File: src/rtl/bmux_pkg.sv
`default_nettype none
// ------------------------------------------------------------------------
// bmux_pkg : shared mode encodings and width helper for bmux_rr. Rev 1.0
// ------------------------------------------------------------------------
package bmux_pkg;

  localparam logic MODE_DIRECT = 1'b0;
  localparam logic MODE_RR     = 1'b1;

  // Ceiling log2, never below 1 so a select port always has at least one bit.
  function automatic int clog2(input int v);
    int r;
    r = 0;
    for (int i = 0; i < 31; i++) begin
      if ((1 << i) < v) r = i + 1;
    end
    return (r < 1) ? 1 : r;
  endfunction

endpackage
`default_nettype wire

File: src/rtl/bmux_rr_pick.sv
`default_nettype none
// ------------------------------------------------------------------------
// rr_pick : round-robin winner search starting at ptr (rotate, encode, unrotate). Rev 1.0
// ------------------------------------------------------------------------
module rr_pick
  import bmux_pkg::*;
#(
  parameter int N     = 8,
  parameter int SEL_W = 3
) (
  input  logic [N-1:0]     req,
  input  logic [SEL_W-1:0] ptr,
  output logic [SEL_W-1:0] win,
  output logic             any
);

  logic [N-1:0]     rot;
  logic [SEL_W-1:0] off;

  // Modulo-N add; both operands are below N so one conditional subtract suffices.
  function automatic logic [SEL_W-1:0] wrap_add(input logic [SEL_W-1:0] a,
                                                input logic [SEL_W:0]   b);
    logic [SEL_W:0] t;
    t = {1'b0, a} + b;
    if (t >= (SEL_W+1)'(N)) t = t - (SEL_W+1)'(N);
    return t[SEL_W-1:0];
  endfunction

  always_comb begin
    rot = '0;
    for (int i = 0; i < N; i++) begin
      rot[i] = req[wrap_add(ptr, (SEL_W+1)'(i))];
    end
    off = '0;
    for (int i = N - 1; i >= 0; i--) begin
      if (rot[i]) off = SEL_W'(i);
    end
    any = |rot;
    win = wrap_add(ptr, {1'b0, off});
  end

endmodule
`default_nettype wire

File: src/rtl/bmux_rr.sv
`default_nettype none
// ------------------------------------------------------------------------
// bmux_rr : N-channel registered mux, direct select or round-robin arbitration. Rev 1.0
// ------------------------------------------------------------------------
module bmux_rr
  import bmux_pkg::*;
#(
  parameter  int WIDTH = 16,
  parameter  int N     = 8,
  localparam int SEL_W = clog2(N)
) (
  input  logic               clk,
  input  logic               rst_n,
  input  logic               mode,
  input  logic [SEL_W-1:0]   s,
  input  logic [N-1:0]       req,
  input  logic [N*WIDTH-1:0] d,
  input  logic               hold,
  output logic [WIDTH-1:0]   r,
  output logic               r_valid,
  output logic [SEL_W-1:0]   r_src,
  output logic [N-1:0]       ack
);

  logic [WIDTH-1:0] ch [N];
  logic [SEL_W-1:0] ptr;
  logic [SEL_W-1:0] win;
  logic             any;
  logic             s_ok;

  logic [WIDTH-1:0] r_nx;
  logic             valid_nx;
  logic [SEL_W-1:0] src_nx;
  logic [N-1:0]     ack_nx;
  logic [SEL_W-1:0] ptr_nx;

  for (genvar i = 0; i < N; i++) begin : g_chan
    assign ch[i] = d[i*WIDTH +: WIDTH];
  end

  rr_pick #(
    .N     (N),
    .SEL_W (SEL_W)
  ) u_pick (
    .req (req),
    .ptr (ptr),
    .win (win),
    .any (any)
  );

  // Only reachable as false when N is not a power of two.
  assign s_ok = ({1'b0, s} < (SEL_W+1)'(N));

  always_comb begin
    r_nx     = r;
    valid_nx = r_valid;
    src_nx   = r_src;
    ack_nx   = '0;
    ptr_nx   = ptr;
    if (!hold) begin
      if (mode == MODE_DIRECT) begin
        if (s_ok) begin
          r_nx      = ch[s];
          src_nx    = s;
          valid_nx  = 1'b1;
          ack_nx[s] = req[s];
        end else begin
          r_nx     = '0;
          src_nx   = '0;
          valid_nx = 1'b0;
        end
      end else if (any) begin
        r_nx        = ch[win];
        src_nx      = win;
        valid_nx    = 1'b1;
        ack_nx[win] = 1'b1;
        ptr_nx      = (win == SEL_W'(N - 1)) ? '0 : win + 1'b1;
      end else begin
        valid_nx = 1'b0;
      end
    end
  end

  always_ff @(posedge clk or negedge rst_n) begin
    if (!rst_n) begin
      r       <= '0;
      r_valid <= 1'b0;
      r_src   <= '0;
      ack     <= '0;
      ptr     <= '0;
    end else begin
      r       <= r_nx;
      r_valid <= valid_nx;
      r_src   <= src_nx;
      ack     <= ack_nx;
      ptr     <= ptr_nx;
    end
  end

endmodule
`default_nettype wire
File: config.mk
export PLATFORM = asap7
export DESIGN_NAME = bmux_rr
export DESIGN_NICKNAME = d
export VERILOG_FILES = /design/src/rtl/bmux_pkg.sv /design/src/rtl/bmux_rr_pick.sv /design/src/rtl/bmux_rr.sv
export SDC_FILE = /design/constraint.sdc
export NUM_CORES = 1
export LEC_CHECK = 0
export ABC_AREA = 1
export BUFFER_PORTS_ARGS = -buffer_cell BUFx2_ASAP7_75t_R
export CAP_MARGIN = 40
export CORE_UTILIZATION = 61
export CORNER = WC
export CTS_CLUSTER_SIZE = 24
export DETAILED_ROUTE_END_ITERATION = 7
export PLACE_DENSITY_LB_ADDON = 0.15
export SYNTH_ARGS = -nofsm -noshare
export SYNTH_HDL_FRONTEND = slang
export SYNTH_SLANG_ARGS = --single-unit
File: constraint.sdc
# times in ps, capacitances in fF
create_clock -name clk -period 2610 [get_ports clk]
set_clock_uncertainty 10 [all_clocks]
set_input_delay 130.5 -clock clk [delete_from_list [all_inputs] [get_ports clk]]
set_output_delay 130.5 -clock clk [all_outputs]
set_load 2 [all_outputs]
==> results list, run 1 <==
- Run status: completed
* Cell type contributing the most total cell area after synthesis: DFFASRHQNx1_ASAP7_75t_R
- Cell with the largest stage delay on the worst path: BUFx2_ASAP7_75t_R
* Max Fanout on Critical Path: 28
* First-pass GRT wire length: 3.41 mm
- Standard-cell rows: 44
- The floorplan step defined a die boundary enclosing 199 um2.
* Total track usage: 0.133
- The share of synthesized area in the top cell type comes to 0.132.
- Total of hold buffers inserted after clock tree synthesis: 0
- The synthesized netlist occupies a cell area of 89.3 um2.
- Avg Inst Size Synth: 0.105 um2
- Aggregate routed wire length: 2.17 mm
- Count of antenna-violating nets left after detailed routing: 0
- Critical path startpoint category: register
* Diodes inserted: 0
- Final count of hold timing violations: 0
* Setup Viol. Count Final: 0
* I/O pin count: 171
* Flip-flop and latch count after synthesis: 31
- In the synthesized netlist the async set-or-reset flop fraction comes to 1.00.
- Vias in the first global route: 7021
- Die outline width: 14.1 um
- Synth top area cells: DFFASRHQNx1_ASAP7_75t_R (13%), OAI21x1_ASAP7_75t_R (12%), AOI21x1_ASAP7_75t_R (12%)
- Initial standard-cell utilization of the core: 0.624
- Slew Limit Fails: 0
- Multi-input gate area: 65.2 um2
- No sink is reached through more buffers than the 2 on the longest clock path.
- For this run, the leading register cell type out of synthesis is DFFASRHQNx1_ASAP7_75t_R.
- Data arrives at the worst endpoint at 1185 ps.
- Derived from the worst setup path, the maximum achievable clock frequency is 0.871 GHz.
- Dividing the detail-routed wire length by the instance count gives 1.98 um.
- Post-CTS timing repair inserted 0 buffers for setup.
- Largest net degree at the start of global routing: 73
* Fill count: 876
- The number of different library cells used by synthesis comes to 32.
* Layout overhead on the synthesized area: 14.1%
- Setup Total Neg Slack: 0 ps
- At the end of the flow, the number of nets in the layout was 1150.
* Worst slew margin: 0.156
* Max Cap Violations: 0
- Timing analysis after detailed placement gives a worst setup slack of 1482 ps.
- After global routing the overflow that remains totals 0.
* Detailed-route vias per instance: 7.17
- Tightest Hold Check Type: primary input to register
- Number of search-and-repair iterations in the first detailed-routing pass: 4
- Detailed placement ended at an HPWL of 1.74 mm.
- Buffers inserted during clock tree synthesis total 5.
- Unrepaired setup endpoints after global routing: false
- The largest single stage delay on the critical path is 112 ps.
* Cts repair resizes: 0
* Most numerous cell in the Yosys netlist: INVx1_ASAP7_75t_R
- For this run, the number of Yosys warnings is 1.
- The sequential cells in the finished layout cover a total of 11.8 um2.
- Crit-path cells: BUFx2 > INVx4 > NOR2x1 > NOR2x1 > NAND2x1 > AND3x1 > NOR2x2 > AOI21x1 > OAI21x1 > NAND3x2 > FAx1 > XOR2x2 > INVx1 > NAND3x1 > NAND3x1 > BUFx2 > AOI21x1 > NAND2x1 > NAND2x1 > AOI21x1 > AOI21x1
- The H-tree generated during clock tree synthesis spans 2 levels.
- Total M4 wirelength after detailed routing: 402 um
- In the post-route analysis, the smallest setup slack over all paths is 1462 ps.
- Counting every sink on the clock net gives 31.
- After clock tree synthesis, the clock-pin slew on the worst setup and hold paths is 33 ps.
- Later-pin clock latency in the skew report: 80 ps
* Required time of the critical path: 2647 ps
* Placer's final routability congestion estimate: 0.613
- Number of instances in the synthesized netlist: 847
- Most frequent CP cell: AOI21x1_ASAP7_75t_R
* Proportion of synthesized chip area in sequential cells: 0.132
- Number of vias after detailed routing: 7851
- In the final routing, the length of wire on M2 measures 814 um.
- # DRC: 0
- Worst Setup End Kind: register
- Routed wire length on M3: 882 um
- In this run the standard cell core region covers 143 um2.
- The setup path with the least slack is of type register to register.
- Slew at the pin closest to its max-slew limit: 270 ps
- Counting I/O delays and the setup requirement, the final critical path takes 1148 ps.
* CTS root buffer: BUFx4_ASAP7_75t_R
- Measured along the y axis, the die boundary spans 14.1 um.
- TritonCTS clock tree: done
* Violation count after the first detailed-routing iteration: 186
- Of the cells placed in the final design, the portion with a size suffix greater than 1 is 0.276.
* Most numerous cell types in the synthesized netlist: INVx1_ASAP7_75t_R (150), NAND2x1_ASAP7_75t_R (115), OAI21x1_ASAP7_75t_R (90), AOI21x1_ASAP7_75t_R (89), AO21x1_ASAP7_75t_R (84)
- The count of buffers added on input and output ports is 170.
- Fraction of the cycle the final worst path needs: 0.440
## final timing paths
path | startpoint | to | slack (ps) | depth (start not counted)
max | ptr[0] | r[8] | 1462 | 21
min | hold | ack[1] | 79 | 2
max reg2reg | ptr[0] | r[8] | 1462 | 21
min reg2reg | r_src[2] | r_src[2] | 92 | 2
max in group asynchronous | rst_n | r[1] | 2463 | 1
min in group asynchronous | rst_n | r[9] | 82 | 1
## layer usage
| layer | up-vias | share of wire | GRT usage |
|---|---|---|---|
| M6 | 0 | 0 | 0 |
| M1 | 3033 | - | - |
| M7 | - | 0 | 0 |
| M5 | 0 | 0.031 | 0.0294 |
| M4 | 76 | 0.19 | 0.0370 |
| M3 | 719 | 0.41 | 0.223 |
| M2 | 4023 | 0.38 | 0.364 |
## flip-flops by register name, indices dropped and copies added, names as in the netlist
signal,count
ack,8
ptr,3
r,16
r_src,3
r_valid,1
## cells in the final DEF (no fill, tap or decap)
cell type / synthesis / layout
BUFx5_ASAP7_75t_R: 0 / 1
NAND2x2_ASAP7_75t_R: 4 / 4
DFFASRHQNx1_ASAP7_75t_R: 31 / 31
NAND2x1_ASAP7_75t_R: 115 / 115
INVx2_ASAP7_75t_R: 2 / 5
AOI211x1_ASAP7_75t_R: 16 / 16
XNOR2x2_ASAP7_75t_R: 1 / 1
OR3x1_ASAP7_75t_R: 17 / 17
INVx3_ASAP7_75t_R: 0 / 2
AND3x1_ASAP7_75t_R: 4 / 4
TIEHIx1_ASAP7_75t_R: 1 / 31
AND2x2_ASAP7_75t_R: 7 / 7
OA21x2_ASAP7_75t_R: 17 / 17
OAI21x1_ASAP7_75t_R: 90 / 90
AO32x1_ASAP7_75t_R: 16 / 16
XOR2x2_ASAP7_75t_R: 9 / 9
BUFx4_ASAP7_75t_R: 0 / 5
BUFx10_ASAP7_75t_R: 0 / 1
AND4x1_ASAP7_75t_R: 2 / 2
AO21x1_ASAP7_75t_R: 84 / 84
AOI21x1_ASAP7_75t_R: 89 / 89
OA211x2_ASAP7_75t_R: 2 / 2
NOR2x2_ASAP7_75t_R: 3 / 3
BUFx2_ASAP7_75t_R: 38 / 178
NAND3x1_ASAP7_75t_R: 29 / 29
NOR3x1_ASAP7_75t_R: 2 / 2
BUFx8_ASAP7_75t_R: 0 / 1
OR2x2_ASAP7_75t_R: 33 / 33
NAND3x2_ASAP7_75t_R: 7 / 7
FAx1_ASAP7_75t_R: 1 / 1
INVx4_ASAP7_75t_R: 2 / 2
INVx1_ASAP7_75t_R: 150 / 146
NOR2x1_ASAP7_75t_R: 56 / 56
## kinds of logic (layout without fill, tap and decap cells)
| family | after synthesis | after routing | share of synthesized area |
|---|---|---|---|
| DFF | 31 | 31 | 0.132 |
| other | 1 | 31 | 0.000490 |
| and+or+nand+nor | 279 | 279 | 0.320 |
| xor gates and xnor gates | 10 | 10 | 0.0180 |
| buffers and inverters | 211 | 341 | 0.138 |
| adders and majority gates | 1 | 1 | 0.00229 |
| AOI/OAI and AO/OA | 314 | 314 | 0.390 |
## critical path, delay by kind of cell (launching register included)
| kind | cells | cell delay [ps] |
|---|---|---|
| flops | 1 | 84 |
| xor+xnor | 1 | 71 |
| buf+inv | 4 | 301 |
| fa+ha+maj | 1 | 71 |
| simple gates | 10 | 412 |
| compound gates | 5 | 145 |
## area by class of cell
type,count,area share
Tap cell,88,0.0252
Sequential cell,31,0.115
Timing Repair Buffer,179,0.129
Tie cell,31,0.0133
Clock inverter,1,0.000716
Inverter,154,0.0680
Multi-Input combinational cell,604,0.640
Clock buffer,7,0.00873
## stage by stage
stage | cell area, um2 | hold WS (ps) | utilization | instances
6_report | 102 | 78.9 | 0.712 | 1095
5_1_grt | 102 | 79.3 | 0.712 | 1095
4_1_cts | 102 | 78.7 | 0.712 | 1095
3_5_place_dp | 101 | 92.8 | 0.705 | 1087
3_3_place_gp | 101 | 92.2 | 0.705 | 1087
2_1_floorplan | 90.6 | 92.3 | - | 877
Power of run 1 is left out: the tool's default activity adds up to more than one toggle a clock period on the data nets, which glitch-free logic cannot reach.
==> run 2, diff against run 1 <==
--- a/config.mk
+++ b/config.mk
@@ -5,10 +5,10 @@
 export SDC_FILE = /design/constraint.sdc
 export NUM_CORES = 1
 export LEC_CHECK = 0
-export ABC_AREA = 1
+export ABC_AREA = 0
 export BUFFER_PORTS_ARGS = -buffer_cell BUFx2_ASAP7_75t_R
 export CAP_MARGIN = 40
-export CORE_UTILIZATION = 61
+export CORE_UTILIZATION = 50
 export CORNER = WC
 export CTS_CLUSTER_SIZE = 24
 export DETAILED_ROUTE_END_ITERATION = 7
==> constraint.sdc (replaced) <==
# times in ps, capacitances in fF
create_clock -name clk -period 1010 [get_ports clk]
set_clock_uncertainty 10 [all_clocks]
set_input_delay 50.5 -clock clk [delete_from_list [all_inputs] [get_ports clk]]
set_output_delay 50.5 -clock clk [all_outputs]
set_load 2 [all_outputs]
==> run 2 against run 1 <==
Effect of this change: the run now ends with negative hold slack unresolved; die area increased by 7.2%; fmax increased by 28%; first-iteration DRC count increased by 39%; routed wire length increased by 7.7%; critical path type unchanged; highest routed layer unchanged.
==> results list, run 2 <==
* FMAX: 1.12 GHz
- Sum of net half-perimeters after detailed placement: 1.73 mm
- First-pass GRT wire length: 3.62 mm
- Broken down by cell family, the worst path's largest delay share belongs to compound AO/OA/AOI/OAI gates.
* Post-synth design cell area: 79.4 um2
- Violation count after the first detailed-routing iteration: 259
- Of all nets on the critical path, the largest fanout is 31.
* Top library cells by usage in the layout, fill and taps aside: BUFx2_ASAP7_75t_R (181), INVx1_ASAP7_75t_R (113), OA211x2_ASAP7_75t_R (104)
* TritonCTS clock tree: done
- Number of instances in the synthesized netlist: 755
* Number of nets in the layout: 1052
* Most frequent CP cell: OA211x2_ASAP7_75t_R
- Total track usage: 0.129
* Number of buffers created by CTS: 5
- STA puts the critical path data required time at 1043 ps.
- Max Cap Violations: 0
- In this run the worst hold path is classified as primary input to asynchronous set/reset pin.
- I/O pin count: 171
- In this run the clock root is driven by a BUFx4_ASAP7_75t_R.
* Crit path time final: 897 ps
- M4 routing resource usage after global routing: 0.0361
* Clock-pin slew of the registers on the worst-case setup and hold paths: 35 ps
* Worst slew margin: 0.236
- Setup violations remaining at the end of the flow were counted as 0.
- Floorplan core area: 156 um2
- Data arrives at the worst endpoint at 930 ps.
- The clock net in this run drives a total of 31 sinks.
- Most common cell after layout, fill and taps aside: BUFx2_ASAP7_75t_R
* Crit-path cells: BUFx3 > NAND2x1 > OA211x2 > OR3x1 > OA211x2 > OA211x2 > OAI21x1 > FAx1 > XNOR2x2 > XNOR2x2 > NOR2x1 > BUFx3 > AOI22x1 > AOI221x1
* Unrepaired setup endpoints after global routing: false
* Crit path largest cell delay: 85 ps
- Number of vias after detailed routing: 8096
- Entering global routing, the biggest net connects 82 pins.
* Number of search-and-repair iterations in the first detailed-routing pass: 4
- Setup Total Neg Slack: 0 ps
- Die outline height: 14.6 um
- In this run, synthesis produced a sequential element count of 31.
- Post CTS Setup Buffer Count: 0
- Standard-cell rows: 46
- Area share of the largest cell type after synthesis: 0.153
- For this run, design rule violations remaining after detail routing come to 0.
* Worst Reg2Reg Path Length in Cells: 14
- For this run, global-route usage on M2 was measured as 0.289.
- Critical path startpoint category: register
- Fraction of final layout cells sized beyond drive strength 1: 0.367
- Buffer levels on the longest clock path: 2
- After clock tree synthesis, the repair step resized 0 gates.
- In the synthesized netlist, the cells that appear most often are INVx1_ASAP7_75t_R (113), OA211x2_ASAP7_75t_R (104), AO21x1_ASAP7_75t_R (86), AND3x1_ASAP7_75t_R (85), NAND2x1_ASAP7_75t_R (83).
- Ranked by flip-flop count, first place goes to r.
* Count of antenna-violating nets left after detailed routing: 0
- Among all flip-flop cells after synthesis, the most frequent one is DFFASRHQNx1_ASAP7_75t_R.
- Hold timing on the final database bottoms out at a slack of -2.87 ps.
- Slew at the pin closest to its max-slew limit: 244 ps
- Diodes inserted: 0
- The largest registers in the layout are r x16, ack x8.
* Initial standard-cell utilization of the core: 0.510
* Worst Setup End Kind: register
- Counting flops with an async set or reset pin after synthesis yields a share of 1.00.
* Most numerous cell in the Yosys netlist: INVx1_ASAP7_75t_R
* Failing checks: negative hold slack
- M3 Resource Use GR: 0.266
- For this run, the number of Yosys warnings is 1.
- The critical path contains buffers and inverters numbering 2 combined.
- Dividing the detail-routed wire length by the instance count gives 2.33 um.
- Setup CP Type: register to register
- Grt total ovfl: 0
- Number of levels in the clock H-tree: 2
* Cell type contributing the most total cell area after synthesis: OA211x2_ASAP7_75t_R
* Synth top area cells: OA211x2_ASAP7_75t_R (15%), DFFASRHQNx1_ASAP7_75t_R (15%), AO21x1_ASAP7_75t_R (9.5%)
- Max FFs per register: 16
- The die is 14.6 um wide.
- Dividing the detail-routed via count by the number of cells gives 8.09.
- Count of cell types in the netlist: 33
* Aggregate routed wire length: 2.33 mm
- Avg Inst Size Synth: 0.105 um2
* Port buffer count: 170
- Cell with the largest stage delay on the worst path: DFFASRHQNx1_ASAP7_75t_R
- Final count of hold timing violations: 1
- Most heavily used metal layer in global routing: M2
- Number of gates on the worst path with buffers counted: 14
- Compared with the post-synthesis result, the final layout area differs by 16.6%.
* Proportion of synthesized chip area in sequential cells: 0.148
* Later-pin clock latency in the skew report: 80 ps
- The run finished, with violations left.
- Vias in the first global route: 7369
- Placer's final routability congestion estimate: 0.591
- Die outline area: 213 um2
* Fraction of the cycle the final worst path needs: 0.888
- Slew Limit Fails: 0
-- run 2: changes by cell type after synthesis, sizes merged, moves of 16 or more --
cell / previous run / this run
OAI21: 90 / 3
AND3: 4 / 85
AO32: 16 / 0
INV: 154 / 113
OR2: 33 / 3
NOR2: 59 / 2
NAND2: 119 / 84
AOI211: 16 / 0
AOI21: 89 / 19
NAND3: 36 / 14
BUF: 57 / 74
OR3: 17 / 54
OA211: 2 / 104
-- run 2: repair_timing --
item                                    CTS  global route
endpoints found under the setup margin    0             0
endpoints found under the hold margin     3             0
hold buffers                              1             0
-- run 2: worst paths after layout --
kind | start | endpoint | slack, ps
max | ptr[1] | r[10] | 113
min | rst_n | r_src[2] | -3
max reg2reg | ptr[1] | r[10] | 113
min reg2reg | r_src[1] | r_src[1] | 77
max in group asynchronous | rst_n | ack[0] | 941
min in group clk | hold | ack[2] | 15
-- run 2: worst register-to-register path, stage delays in order, from the launching register on --
cell and delay [ps]:
DFFASRHQNx1_ASAP7_75t_R 85, BUFx3_ASAP7_75t_R 77, NAND2x1_ASAP7_75t_R 38, OA211x2_ASAP7_75t_R 67
OR3x1_ASAP7_75t_R 56, OA211x2_ASAP7_75t_R 62, OA211x2_ASAP7_75t_R 53, OAI21x1_ASAP7_75t_R 32
FAx1_ASAP7_75t_R 38, XNOR2x2_ASAP7_75t_R 53, XNOR2x2_ASAP7_75t_R 78, NOR2x1_ASAP7_75t_R 70
BUFx3_ASAP7_75t_R 77, AOI22x1_ASAP7_75t_R 33, AOI221x1_ASAP7_75t_R 30
-- run 2: cells by family after synthesis --
family                     after synthesis  share of synthesized area
adders and majority gates                1                    0.00257
buffers and inverters                  187                      0.137
AOI/OAI and AO/OA                      254                      0.366
xor gates and xnor gates                11                     0.0222
DFF                                     31                      0.148
and+or+nand+nor                        270                      0.324
other                                    1                   0.000551
-- run 2: stage by stage --
step | utilization | worst slack (ps) | std cells | area, um2
2_1_floorplan | - | 53.3 | 785 | 80.7
3_3_place_gp | 0.587 | 151 | 991 | 91.4
3_5_place_dp | 0.587 | 130 | 991 | 91.4
4_1_cts | 0.594 | 123 | 1000 | 92.4
5_1_grt | 0.595 | 86.4 | 1001 | 92.6
6_report | 0.595 | 113 | 1001 | 92.6
-- run 2: routing by layer --
metal	wire length [um]	up-vias	share of wire
M1	-	2951	-
M2	794	4275	0.34
M3	1120	770	0.48
M4	326	100	0.14
M5	91	0	0.039
M6	0	0	0
M7	0	-	0
-- run 2: cell type report --
class | instances | area (um2)
tie cells | 31 | 1.36
clock buffers | 7 | 0.860
multi-input cells | 536 | 56.7
clock inverters | 1 | 0.0875
repair buffers | 190 | 14.2
inverters | 113 | 4.94
well taps | 92 | 2.68
fillers | 856 | 63.0
flip-flops and latches | 31 | 11.8
Power of run 2 is left out for the same reason.
==> run 3, diff against run 2 <==
--- a/config.mk
+++ b/config.mk
@@ -12,6 +12,7 @@
 export CORNER = WC
 export CTS_CLUSTER_SIZE = 24
 export DETAILED_ROUTE_END_ITERATION = 7
+export MAX_ROUTING_LAYER = M5
 export PLACE_DENSITY_LB_ADDON = 0.15
 export SYNTH_ARGS = -nofsm -noshare
 export SYNTH_HDL_FRONTEND = slang
==> run 3 against run 2 <==
Effect of this change: the run still ends with negative hold slack unresolved; critical path depth unchanged; hold slack worse by 1.1 ps; flip-flop and latch count unchanged; register-to-register slack improved by 2 ps; critical endpoint unchanged.
==> results list, run 3 (same netlist as run 2, synthesis figures left out) <==
- Die outline width: 14.6 um
- Floorplan core area: 156 um2
- STA puts the critical path data required time at 1045 ps.
* FMAX: 1.12 GHz
* Routed wire length on M3: 1.10 mm
- Max Fanout on Critical Path: 31
* Run status: complete, but fails checks
- Across the run, the number of max-cap violations was 0.
- Post-placement cell count: 990
* Fin cells: 999
* M4 routing resource usage after global routing: 0.0340
- Buffer levels on the longest clock path: 2
- Clock-pin slew of the registers on the worst-case setup and hold paths: 33 ps
- The count of nets left with antenna violations once routing finished came out at 0.
- Largest register by flop count: r
- Worst slack on hold paths: -3.93 ps
- Entering global routing, the biggest net connects 82 pins.
* Later-pin clock latency in the skew report: 80 ps
- The repair_antennas step left the layout with diodes totalling 0.
- Standard-cell rows: 46
* Number of vias after detailed routing: 7872
* Worst Path Arrival: 930 ps
* Setup Viol. Count Final: 0
* Violation count after the first detailed-routing iteration: 330
- Number of levels in the clock H-tree: 2
- First-pass GRT wire length: 3.60 mm
- In the final layout, the share of cells above drive strength 1 is 0.366.
* Crit path time final: 895 ps
* Number of buffers created by CTS: 5
- The library cell used most frequently in the layout, excluding fill and tap cells, is BUFx2_ASAP7_75t_R.
* Drt wl/cell: 2.33 um
- Number of search-and-repair iterations in the first detailed-routing pass: 4
* Initial standard-cell utilization of the core: 0.510
- The top cell types in the final layout, fill and taps aside, are BUFx2_ASAP7_75t_R (180), INVx1_ASAP7_75t_R (113), OA211x2_ASAP7_75t_R (104).
- Layout Utilization: 0.594
- Final setup margin: 115 ps
- In the final layout, the registers with the most flip-flops are r x16, ack x8.
* Final count of hold timing violations: 4
- STA classifies the critical path startpoint as a register.
- In the routed layout, each cell is associated on average with a via count of 7.88.
- In this run the tightest slew margin relative to its limit is 0.156.
- Most heavily used metal layer in global routing: M2
* I/O pin count: 171
- Summed over all layers, the global routing overflow is 0.
* Placement-stage worst setup slack: 124 ps
- The register with the most flip-flops in the layout has 16 of them.
* Placer's final routability congestion estimate: 0.662
* Aggregate routed wire length: 2.33 mm
* Slew at the pin closest to its max-slew limit: 270 ps
- # DRC: 0
- Unrepaired setup endpoints after global routing: false
- Number of nets in the layout: 1050
- In this run the clock root is driven by a BUFx4_ASAP7_75t_R.
* Fraction of the cycle the final worst path needs: 0.886
* Tightest Hold Check Type: primary input to asynchronous set/reset pin
- TritonCTS built the clock tree.
* Routed length on M2: 827 um
- The critical path is of the register to register type.
- Die outline area: 213 um2
- Fraction of M2 tracks used by global routing: 0.292
- Die outline height: 14.6 um
- Layout overhead on the synthesized area: 16.4%
- In the global route stage, M3 resource usage came out at 0.264.
- In the global route stage, overall resource usage came out at 0.168.
- Port buffer count: 170
* Clock net sink count: 31
- Total M4 wirelength after detailed routing: 304 um
- The worst setup path is captured at a register.
* Sum of net half-perimeters after detailed placement: 1.74 mm
- Setup Total Neg Slack: 0 ps
* Cts repair resizes: 0
- The number of max-slew violations in the final report came to 0.
- Failing checks: negative hold slack
- The number of global-route vias before repair was 7335.
run 3: layout make-up:
type	instances	area, um2
well taps	92	2.68
clock buffers	7	0.889
tie cells	31	1.36
fillers	881	63.2
clock inverters	1	0.0729
inverters	113	4.94
multi-input cells	536	56.7
flip-flops and latches	31	11.8
repair buffers	188	14.0
run 3: worst paths after layout:
kind / cells after the start / to / slack, ps / from
max: 14 / r[10] / 115 / ptr[1]
min: 1 / r_src[2] / -4 / rst_n
max in group asynchronous: 1 / r[1] / 942 / rst_n
max reg2reg: 14 / r[10] / 115 / ptr[1]
min in group clk: 3 / ack[3] / 14 / req[3]
min reg2reg: 1 / r_src[1] / 76 / r_src[1]
run 3: what timing repair did:
action,in CTS,in global routing
hold buffers,1,0
setup buffers,0,0
endpoints found under the hold margin,3,0
run 3: critical path: stages, from the launching register on:
cell and delay (ps):
DFFASRHQNx1_ASAP7_75t_R 85, BUFx3_ASAP7_75t_R 77, NAND2x1_ASAP7_75t_R 29, OA211x2_ASAP7_75t_R 66, OR3x1_ASAP7_75t_R 56, OA211x2_ASAP7_75t_R 62, OA211x2_ASAP7_75t_R 53, OAI21x1_ASAP7_75t_R 32
FAx1_ASAP7_75t_R 38, XNOR2x2_ASAP7_75t_R 53, XNOR2x2_ASAP7_75t_R 78, NOR2x1_ASAP7_75t_R 68, BUFx3_ASAP7_75t_R 78, AOI22x1_ASAP7_75t_R 31, AOI221x1_ASAP7_75t_R 27
run 3: per-stage QoR:
stage	cell area, um2	hold WS (ps)
3_5_place_dp	91.4	77.4
3_3_place_gp	91.4	75.6
2_1_floorplan	80.7	12.3
4_1_cts	92.4	1.20
6_report	92.4	-3.93
5_1_grt	92.4	4.92
run 3: metal layers:
| metal | up-vias | part of all wire |
|---|---|---|
| M1 | 2947 | - |
| M2 | 4132 | 0.36 |
| M3 | 701 | 0.47 |
| M4 | 92 | 0.13 |
| M5 | 0 | 0.039 |
| M6 | 0 | 0 |
| M7 | - | 0 |
Power of run 3 is left out for the same reason.
